## src/rtl/mbox_responder.sv

```systemverilog
// mbox_responder
//   Answers single-word EBOX memory requests after a configurable latency.
//   One request is active at a time; one further request can wait in a
//   one-entry pending buffer. A request can be forced to page-fail. It is
//   then held until the EBOX acknowledges it, and no response pulse is sent.
//
// Ports
//   clk            : sole clock, rising edge
//   rst_n          : asynchronous active-low reset
//   ebox_req       : one-cycle request strobe
//   ebox_write     : request is a write (sampled with ebox_req)
//   ebox_vma       : request address; [8] is VMA bit 27, [0] is VMA bit 35
//   pf_inject      : force a page fail on this request
//   pf_ebox_handle : EBOX has taken the page fail (ignored outside PFAIL)
//   lat_cfg        : response latency, 0..3 wait cycles
//   nxm_limit      : lowest nonexistent address
//   mbox_resp_in   : one-cycle response pulse
//   mbox_gate_vma  : VMA of the active (or last) request
//   page_fail_hold : page fail pending
//   pf_disp        : page-fail dispatch word {write, 1, vma}
//   nxm_err        : nonexistent memory, valid with mbox_resp_in
//   par_bit_a      : odd parity over VMA bits 27:31
//   par_bit_b      : odd parity over VMA bits 32:35
//   busy           : a request is active or pending
module mbox_responder (
  input  logic        clk,
  input  logic        rst_n,
  input  logic        ebox_req,
  input  logic        ebox_write,
  input  logic [8:0]  ebox_vma,
  input  logic        pf_inject,
  input  logic        pf_ebox_handle,
  input  logic [1:0]  lat_cfg,
  input  logic [8:0]  nxm_limit,
  output logic        mbox_resp_in,
  output logic [8:0]  mbox_gate_vma,
  output logic        page_fail_hold,
  output logic [10:0] pf_disp,
  output logic        nxm_err,
  output logic        par_bit_a,
  output logic        par_bit_b,
  output logic        busy
);

  typedef enum logic [1:0] {
    ST_IDLE  = 2'd0,
    ST_WAIT  = 2'd1,
    ST_RESP  = 2'd2,
    ST_PFAIL = 2'd3
  } state_t;

  state_t      state_reg, state_next;
  logic [1:0]  cnt_reg, cnt_next;

  // Active request
  logic [8:0]  act_vma_reg, act_vma_next;
  logic        act_write_reg, act_write_next;
  logic        act_pf_reg, act_pf_next;
  logic        act_nxm_reg, act_nxm_next;

  // Pending buffer
  logic        pend_valid_reg, pend_valid_next;
  logic        pend_write_reg, pend_write_next;
  logic [8:0]  pend_vma_reg, pend_vma_next;
  logic        pend_pf_reg, pend_pf_next;

  // Source of a new active request (either the EBOX or the pending buffer)
  logic        load_act;
  logic [8:0]  ld_vma;
  logic        ld_write;
  logic        ld_pf;
  logic        exit_now;

  always_ff @(posedge clk or negedge rst_n) begin
    if (!rst_n) begin
      state_reg      <= ST_IDLE;
      cnt_reg        <= 2'd0;
      act_vma_reg    <= 9'd0;
      act_write_reg  <= 1'b0;
      act_pf_reg     <= 1'b0;
      act_nxm_reg    <= 1'b0;
      pend_valid_reg <= 1'b0;
      pend_write_reg <= 1'b0;
      pend_vma_reg   <= 9'd0;
      pend_pf_reg    <= 1'b0;
    end else begin
      state_reg      <= state_next;
      cnt_reg        <= cnt_next;
      act_vma_reg    <= act_vma_next;
      act_write_reg  <= act_write_next;
      act_pf_reg     <= act_pf_next;
      act_nxm_reg    <= act_nxm_next;
      pend_valid_reg <= pend_valid_next;
      pend_write_reg <= pend_write_next;
      pend_vma_reg   <= pend_vma_next;
      pend_pf_reg    <= pend_pf_next;
    end
  end

  always_comb begin
    state_next      = state_reg;
    cnt_next        = cnt_reg;
    act_vma_next    = act_vma_reg;
    act_write_next  = act_write_reg;
    act_pf_next     = act_pf_reg;
    act_nxm_next    = act_nxm_reg;
    pend_valid_next = pend_valid_reg;
    pend_write_next = pend_write_reg;
    pend_vma_next   = pend_vma_reg;
    pend_pf_next    = pend_pf_reg;
    load_act        = 1'b0;
    ld_vma          = ebox_vma;
    ld_write        = ebox_write;
    ld_pf           = pf_inject;
    exit_now        = 1'b0;

    case (state_reg)
      ST_IDLE: begin
        if (ebox_req) begin
          load_act = 1'b1;
        end
      end
      ST_WAIT: begin
        cnt_next = cnt_reg - 2'd1;
        // Leaving at count 1 gives lat_cfg+1 cycles from strobe to response.
        if (cnt_reg <= 2'd1) begin
          state_next = act_pf_reg ? ST_PFAIL : ST_RESP;
        end
      end
      ST_RESP: begin
        exit_now = 1'b1;
      end
      ST_PFAIL: begin
        if (pf_ebox_handle) begin
          exit_now = 1'b1;
        end
      end
      default: begin
        state_next = ST_IDLE;
      end
    endcase

    if (exit_now) begin
      if (pend_valid_reg) begin
        load_act        = 1'b1;
        ld_vma          = pend_vma_reg;
        ld_write        = pend_write_reg;
        ld_pf           = pend_pf_reg;
        pend_valid_next = 1'b0;
      end else if (ebox_req) begin
        // A strobe coinciding with an exit and an empty buffer goes straight
        // to the active registers.
        load_act = 1'b1;
      end else begin
        state_next = ST_IDLE;
      end
    end

    // A strobe while busy is parked in the buffer if there is room. If the
    // buffer is full, the request is dropped and nothing else changes.
    if (ebox_req && (state_reg != ST_IDLE) && !pend_valid_reg && !exit_now) begin
      pend_valid_next = 1'b1;
      pend_write_next = ebox_write;
      pend_vma_next   = ebox_vma;
      pend_pf_next    = pf_inject;
    end

    if (load_act) begin
      act_vma_next   = ld_vma;
      act_write_next = ld_write;
      act_pf_next    = ld_pf;
      act_nxm_next   = (ld_vma >= nxm_limit);
      cnt_next       = lat_cfg;
      if (lat_cfg != 2'd0) begin
        state_next = ST_WAIT;
      end else begin
        state_next = ld_pf ? ST_PFAIL : ST_RESP;
      end
    end
  end

  assign mbox_resp_in   = (state_reg == ST_RESP);
  assign nxm_err        = (state_reg == ST_RESP) && act_nxm_reg;
  assign page_fail_hold = (state_reg == ST_PFAIL);
  assign pf_disp        = (state_reg == ST_PFAIL) ? {act_write_reg, 1'b1, act_vma_reg} : 11'd0;
  assign mbox_gate_vma  = act_vma_reg;
  assign busy           = (state_reg != ST_IDLE) || pend_valid_reg;

  // Odd parity: the bit is 1 when its field holds an even number of ones.
  assign par_bit_a = ~^mbox_gate_vma[8:4];
  assign par_bit_b = ~^mbox_gate_vma[3:0];

endmodule

```

## config.mk

```make
export PLATFORM = asap7
export DESIGN_NAME = mbox_responder
export DESIGN_NICKNAME = d
export VERILOG_FILES = /design/src/rtl/mbox_responder.sv
export SDC_FILE = /design/constraint.sdc
export NUM_CORES = 1
export LEC_CHECK = 0
export ABC_CLOCK_PERIOD_IN_PS = 300
export BUFFER_PORTS_ARGS = -buffer_cell BUFx2_ASAP7_75t_R
export CAP_MARGIN = 30
export CORE_ASPECT_RATIO = 0.75
export CORE_UTILIZATION = 30
export CORNER = TC
export DETAILED_ROUTE_END_ITERATION = 12
export SLEW_MARGIN = 20
export SYNTH_ARGS = -nofsm -noshare
export SYNTH_HDL_FRONTEND = slang
export SYNTH_SLANG_ARGS = --single-unit
```

## constraint.sdc

```tcl
# times in ps, capacitances in fF
create_clock -name clk -period 300 [get_ports clk]
set_input_delay 45 -clock clk [delete_from_list [all_inputs] [get_ports clk]]
set_output_delay 45 -clock clk [all_outputs]
set_load 0.5 [all_outputs]
```

# Word-level counts from Yosys, hierarchy flattened
# Cells that the tools add are included.
word_totals:
  register_bits: 28
  latchBits: 0
  ram_bits: 0
  romBits: 0
  input_bits: 26
  out_inout_bits: 26
  elab_cells: 57
  memories: 0
op_classes:
  n_addsub: 1
  mul: 0
  n_div: 0
  order_cmp: 2
  eq_ne: 3
  shifts: 0
  muxes: 27
  bitwise: 0
  reduce_logical: 14
op_table:
  columns: ["op", "count"]
  rows:
  - ["two-way mux 2 bit", 9]
  - ["two-way mux 9 bit", 2]
  - ["two-way mux 1 bit", 14]
  - ["two-way mux 11 bit", 1]
  - ["greater-or-equal comparator 9 bit", 1]
  - ["nonzero test 2 bit", 4]
  - ["XNOR reduction 5 bit", 1]
  - ["== test 2 bit (second input constant)", 2]
  - ["logical AND 1 bit", 4]
  - ["XNOR reduction 4 bit", 1]
  - ["== test 2 x 1 -> 1 bit (second input constant)", 1]
  - ["<= comparator 2 x 1 -> 1 bit (second input constant)", 1]
  - ["zero test 1 bit", 2]
  - ["zero test 2 bit", 1]
  - ["one-hot mux 1 bit (2 select lines)", 1]
  - ["subtractor 2 x 1 -> 2 bit (second input constant)", 1]
  - ["logical OR 1 bit", 1]

# Depth between registers and ports, before layout
# Gate-level depths: netlist (run 1).
depth:
  depth_word: 7
  depth_mapped: 8
  mapped_depth_nobuf: 6

# Worst setup path before layout (run 1)
# Ideal clock, no wire load.
synth_path:
  path_kind: "reg-to-reg"
  from: "register state_reg[0]"
  to: "register act_nxm_reg"
  setup_time_ps: 20.5
  arrival_ps: 274.0
  required_ps: 279.5
  slack_ps: 5.5
  stages_incl_launch_ff: 8
  path_buffers: 1
  synth_period_minus_slack_ps: 294.5
  path_cell_list: "DFFASRHQNx1 > BUFx6f > OR2x6 > NAND2x2 > AO21x1 > AND4x1 > AND5x1 > AO221x2"
synth_between:
  elab_chain_cells: 5
  elab_cells_between_ends: 10
  classes_between: "order compare (1); eq/ne (2); mux (6); reduce/logical (1)"
synth_lines:
  columns: ["element", "line", "text"]
  rows:
  - ["start, declared", "52", "state_t state_reg, state_next;"]
  - ["start signal, assigned", "87", "state_reg <= state_next;"]
  - ["parallel branches: the longest is 5 deep, another holds greater-or-equal comparator 9 bit", null, null]
  - ["end signal, assigned", "92", "act_nxm_reg <= act_nxm_next;"]
  - ["end, declared", "59", "logic act_nxm_reg, act_nxm_next;"]
# Parallel ways; which one is timed is not known.
# A chain may end at the register's enable or synchronous reset.

# Worst setup path after layout (run 1)
layout_path:
  from: "register state_reg[1]"
  to: "register act_nxm_reg"
# Same word-level chain as after synthesis.

==> results of run 1 <==
==> logic make-up (layout without fill, tap and decap cells) <==
family	after synthesis	in the layout	share of synthesized area
other cells	1	28	0.00146
buf+inv	37	102	0.0811
compound gates	65	65	0.239
simple gates	80	81	0.250
xor+xnor	13	13	0.0699
flops	28	28	0.354
fa+ha+maj	1	1	0.00437
==> where the power goes <==
group          internal (W)  switching (W)  total (W)
clock             0.0000198      0.0000341  0.0000539
sequential         0.000196      0.0000624   0.000258
combinational      0.000317       0.000227   0.000543
==> layer usage <==
metal,global-route usage,vias up
M4,0.0229,22
M6,0,0
M7,0,-
M5,0.0131,0
M2,0.146,1247
M3,0.0910,116
M1,-,907
==> synthesized netlist by cell type <==
master / count
OAI21x1: 8
AO21x1: 14
BUFx2: 6
AO31x2: 1
MAJx2: 1
AO32x1: 1
DFFASRHQNx1: 28
AO211x2: 1
AO221x2: 1
OR3x1: 11
AO221x1: 1
NOR2x1: 14
AND5x1: 2
AND3x1: 10
AND2x2: 6
XOR2x1: 1
AND4x1: 1
OR2x6: 2
NAND2x2: 2
BUFx12f: 2
NAND2x1: 23
TIEHIx1: 1
OAI22x1: 1
OA21x2: 23
XNOR2x2: 10
XOR2x2: 2
AO21x2: 1
OR4x1: 2
AOI21x1: 8
INVx1: 27
OR2x2: 5
NOR2x2: 2
OA22x2: 1
BUFx6f: 2
OA211x2: 4
==> final cells by class <==
type	instances	area (um2)
Clock buffer	3	0.306
Timing Repair Buffer	71	5.60
Inverter	27	1.18
Clock inverter	1	0.0729
Tap cell	62	1.81
Tie cell	28	1.22
Multi-Input combinational cell	160	17.0
Sequential cell	28	10.6
Fill cell	508	58.4
==> per-stage QoR <==
step	instance area [um2]	hold WS, ps	instances	utilization	setup slack (ps)
3_3_place_gp	36.7	60.6	368	0.381	9.48
4_1_cts	37.3	7.17	374	0.388	-1.43
2_1_floorplan	31.2	23.8	252	-	5.53
5_1_grt	37.8	5.16	380	0.393	-1.76
3_5_place_dp	36.7	61.6	368	0.381	7.71
6_report	37.8	5.90	380	0.393	3.91
==> final timing paths <==
path | from | to | slack [ps] | depth (start not counted)
min in group clk | lat_cfg[0] | cnt_reg[0]$_DFFE_PN0P_ | 8 | 2
setup reg to reg | state_reg[1]$_DFF_PN0_ | act_nxm_reg$_DFFE_PN0P_ | 4 | 7
setup / recovery | state_reg[1]$_DFF_PN0_ | act_nxm_reg$_DFFE_PN0P_ | 4 | 7
hold reg to reg | act_write_reg$_DFFE_PN0P_ | act_write_reg$_DFFE_PN0P_ | 60 | 1
hold / removal | rst_n | mbox_gate_vma[3]$_DFFE_PN0P_ | 6 | 1
max in group asynchronous | rst_n | pend_vma_reg[7]$_DFFE_PN0P_ | 267 | 1
==> worst max-delay path, cell delays in order (launching register included) <==
cell and delay [ps]:
DFFASRHQNx1 74, BUFx3 29, OR2x2 32, OR4x1 38, OA211x2 37, AOI21x1 16
AO31x2 22, AO221x2 30
==> what timing repair did <==
item / CTS / global route
resized for setup: 1 / 1
pin swaps: 1 / 7
hold endpoints to repair: 0 / 0
cloned: 0 / 1
setup endpoints to repair: 12 / 7
setup buffers: 2 / 5
hold buffers: 0 / 0
==> metrics.csv, run 1 <==
metric,value,unit
kind of critical path,flop to flop,
Iter 0 DRT Violations,38,
most frequent cells in the layout,"50 x BUFx2, 28 x DFFASRHQNx1, 28 x TIEHIx1",
status,"finished, final reports clean",
clk_skew,3.82,ps
Synthesis Warnings,1,
Initial Util,0.312,
Synth area leaders,"DFFASRHQNx1 35%, OA21x2 7.8%, NAND2x1 6.7%, XNOR2x2 5.3%, AO21x1 4.1%",
layout net count,345,
Static Leak,26.8,nW
die area,144,um2
Max-Cap Viols,0,
WL M2,303,um
Detailed Place HPWL,522,um
maximum VDD drop,3770,uV
top-area cell type share of the netlist area,0.354,
Final Hold Viols,0,
Ports,52,
Final Setup Violations,0,
CP Data Required Time,340,ps
clock sink count,28,
Remaining DRCs,0,
first drt pass iteration count,2,
TritonCTS Buffers,3,
"flops & latches, synth",28,
fmax,3380,MHz
Post-Syn Instances,225,
Slew @ Worst Pin,125,ps
worst skew pair latency,56,ps
layout cell share with drive strength beyond 1,0.434,
via count,2292,
maximum clock path buffer count,2,
routability cong.,0.562,
vias per cell,6.03,
"commonest non-fill, non-tap cell in the layout",BUFx2,
Chip Width,13.6,um
vias in the first global route,2050,
Yosys top cell by area,DFFASRHQNx1,
Inserted Diodes,0,
P&R area growth vs syn,26.1,%
Core Box Area,96.3,um2
WP data arrival,336,ps
min Tclk post-route,296,ps
period utilisation layout,0.987,
post-DR wirelength/cell,1.72,um
"Power, Total",0.000856,W
root buffer cell,BUFx4,
Routed WL,653,um
unrepaired setup endpoints after global routing,true,
relative slew slack,0.608,
Rows,31,
clock transition at the registers of the reported paths,30,ps
TNS Setup,0,ps
"antenna viol nets, final",0,
Die Y,10.7,um
global-route wire length before repair,1000,um
max-slew violation count,0,
CP Launch Type,flop,
Netlist cell types,35,
routed wl M4,63,um
Hold Crit Class,primary input to async pin,
"Seq/Total Area, Yosys",0.354,
Overflow after GRT,0,
CTS tree,done,
PD cells,22600,nW/um2
highest routed layer,M5,
CP Max Fanout,6,
Setup crit end kind,flop,
DR WL M3,268,um
syn avg cell area,0.133,um2
IO Port Bufs,51,
mapped cell area,30.0,um2
H-tree depth,1,
Total GRT Usage,0.0553,
largest net degree at the start of global routing,29,
No activity file was read; power rests on OpenSTA's default activity.
==> run 2: changes to the inputs <==
REMOVE_ABC_BUFFERS = 1   (was unset)
==> run 2 against run 1 <==
  * Flip-flop and latch count did not move
  * Wire length fell by 4.0%
  * Hold slack got worse by 3.0 ps
  * Largest power group unchanged
  * Highest routed layer unchanged
==> metrics.csv, run 2 (same netlist as run 1, synthesis figures left out) <==
metric,value,unit,change
Hold Crit Class,primary input to async pin,,
reg2reg setup slack,2,ps,-2 ps
first drt pass iteration count,4,,+2
CP Max Fanout,6,,unchanged
CP peak stage delay,69,ps,-5 ps
layout net count,347,,+0.58%
min Tclk post-route,298,ps,+1.57 ps
Routed WL,627,um,-4.0%
Multi-input gate area,17.0,um2,-0.51%
final instance area,38.0,um2,+0.46%
Static Leak,27.0,nW,+0.81%
via count,2305,,+0.57%
Core Box Area,96.3,um2,unchanged
Max-Cap Viols,0,,unchanged
H-tree depth,1,,unchanged
FF-to-FF Start,state_reg[0]$_DFF_PN0_,,
maximum VDD drop,3870,uV,+2.6%
"antenna viol nets, final",0,,unchanged
most used routing layer,M2,,
relative slew slack,0.589,,-0.0190
Initial Util,0.312,,unchanged
M3 Track Usage GR,0.0904,,-0.000658
post-DR wirelength/cell,1.64,um,-4.5%
Overflow after GRT,0,,unchanged
Critical-path top delay cell,DFFASRHQNx1,,
Ports,52,,unchanged
period utilisation layout,0.992,,+0.00522
PD cells,22600,nW/um2,-0.11%
max-slew violation count,0,,unchanged
R2R cell count,8,,+1
P&R area growth vs syn,26.7,%,
Detailed Place HPWL,505,um,-3.1%
Final Setup Violations,0,,unchanged
CTS hold repair buffers,0,,unchanged
Setup crit end kind,flop,,
CP Launch Type,flop,,
CP Data Required Time,340,ps,about the same
Slew @ Worst Pin,131,ps,+6.08 ps
clock sink count,28,,unchanged
kind of critical path,flop to flop,,
CTS tree,done,,
largest net degree at the start of global routing,29,,unchanged
layout cell share with drive strength beyond 1,0.438,,+0.00354
"commonest non-fill, non-tap cell in the layout",BUFx2,,
root buffer cell,BUFx4,,
WP data arrival,338,ps,+2 ps
clock transition at the registers of the reported paths,30,ps,about the same
Post-Place Cell Area,36.8,um2,about the same
FF-to-FF End,act_nxm_reg$_DFFE_PN0P_,,
IO Port Bufs,51,,unchanged
unrepaired setup endpoints after global routing,true,,
final design utilization,0.395,,+0.00182
Fillers,505,,-0.59%
Rows,31,,unchanged
worst skew pair latency,55,ps,about the same
GR Layer Usage M2,0.135,,-0.0108
fmax,3360,MHz,-0.53%
TNS Setup,0,ps,unchanged
TritonCTS Buffers,3,,unchanged
clk_skew,2.99,ps,-0.827 ps
CP bufs+invs,2,,+1
CP Cell Sequence,BUFx3 -> NOR2x2 -> BUFx6f -> OR3x1 -> AO21x2 -> AND4x1 -> AND5x1 -> AO221x2,,
Total GRT Usage,0.0529,,-0.00243
"delay-heaviest family, CP",simple AND/OR/NAND/NOR gates,,
maximum clock path buffer count,2,,unchanged
register area,10.6,um2,unchanged
die area,144,um2,unchanged
global-route wire length before repair,974,um,-2.9%
status,"finished, final reports clean",,
grt M4 use,0.0237,,+0.000837
most frequent cells in the layout,"50 x BUFx2, 28 x DFFASRHQNx1, 28 x TIEHIx1",,
vias in the first global route,1977,,-3.6%
Inserted Diodes,0,,unchanged
Remaining DRCs,0,,unchanged
Iter 0 DRT Violations,59,,+55%
Final Hold Viols,0,,unchanged
vias per cell,6.03,,about the same
routability cong.,0.568,,+1.1%
"Power, Total",0.000859,W,+0.35%
Chip Width,13.6,um,unchanged
Die Y,10.7,um,unchanged
[run 2: changes by cell type in the layout (fill, tap and decap cells not counted), sizes merged]
cell	before	now
BUF	74	77
OR2	8	7
[run 2: timing repair]
action                     CTS  global route
gates resized for setup      0             3
setup endpoints to repair   13             7
pin swaps                    1             3
setup buffers                4             4
cloned                       0             1
[run 2: cell type report]
type                            count  area share
Clock buffer                        3     0.00805
Clock inverter                      1     0.00192
Inverter                           27      0.0311
Multi-Input combinational cell    159       0.446
Sequential cell                    28       0.279
Tap cell                           62      0.0475
Tie cell                           28      0.0322
Timing Repair Buffer               74       0.154
[run 2: worst max-delay path by stage]
stage | slack (ps) | from | end | depth (start not counted)
3_5_place_dp | 6 | state_reg[0]$_DFF_PN0_ | act_nxm_reg$_DFFE_PN0P_ | 7
3_3_place_gp | 8 | state_reg[0]$_DFF_PN0_ | act_nxm_reg$_DFFE_PN0P_ | 7
5_1_grt | -7 | state_reg[0]$_DFF_PN0_ | mbox_gate_vma[5]$_DFFE_PN0P_ | 8
6_report | 2 | state_reg[0]$_DFF_PN0_ | act_nxm_reg$_DFFE_PN0P_ | 8
2_1_floorplan | -97 | state_reg[0]$_DFF_PN0_ | act_write_reg$_DFFE_PN0P_ | 5
4_1_cts | 0.4 | state_reg[0]$_DFF_PN0_ | act_nxm_reg$_DFFE_PN0P_ | 8
[run 2: layer usage]
metal | wire length (um) | vias up
M1 | - | 909
M2 | 273 | 1225
M3 | 263 | 150
M4 | 71 | 21
M5 | 19 | 0
M6 | 0 | 0
M7 | 0 | -
[run 2: per-stage QoR]
stage	setup WS (ps)	hold slack, ps	cells
after floorplan	-96.7	23.8	242
after global placement	7.72	60.3	369
after detailed placement	6.08	60.8	369
after CTS	0.371	6.50	377
after global routing	-6.89	6.14	382
final	2.35	2.94	382
[run 2: where the power goes]
| part | internal [W] | switching, W |
|---|---|---|
| logic | 0.000322 | 0.000230 |
| registers | 0.000196 | 0.0000568 |
| clock network | 0.0000197 | 0.0000335 |
| total | 0.000538 | 0.000320 |
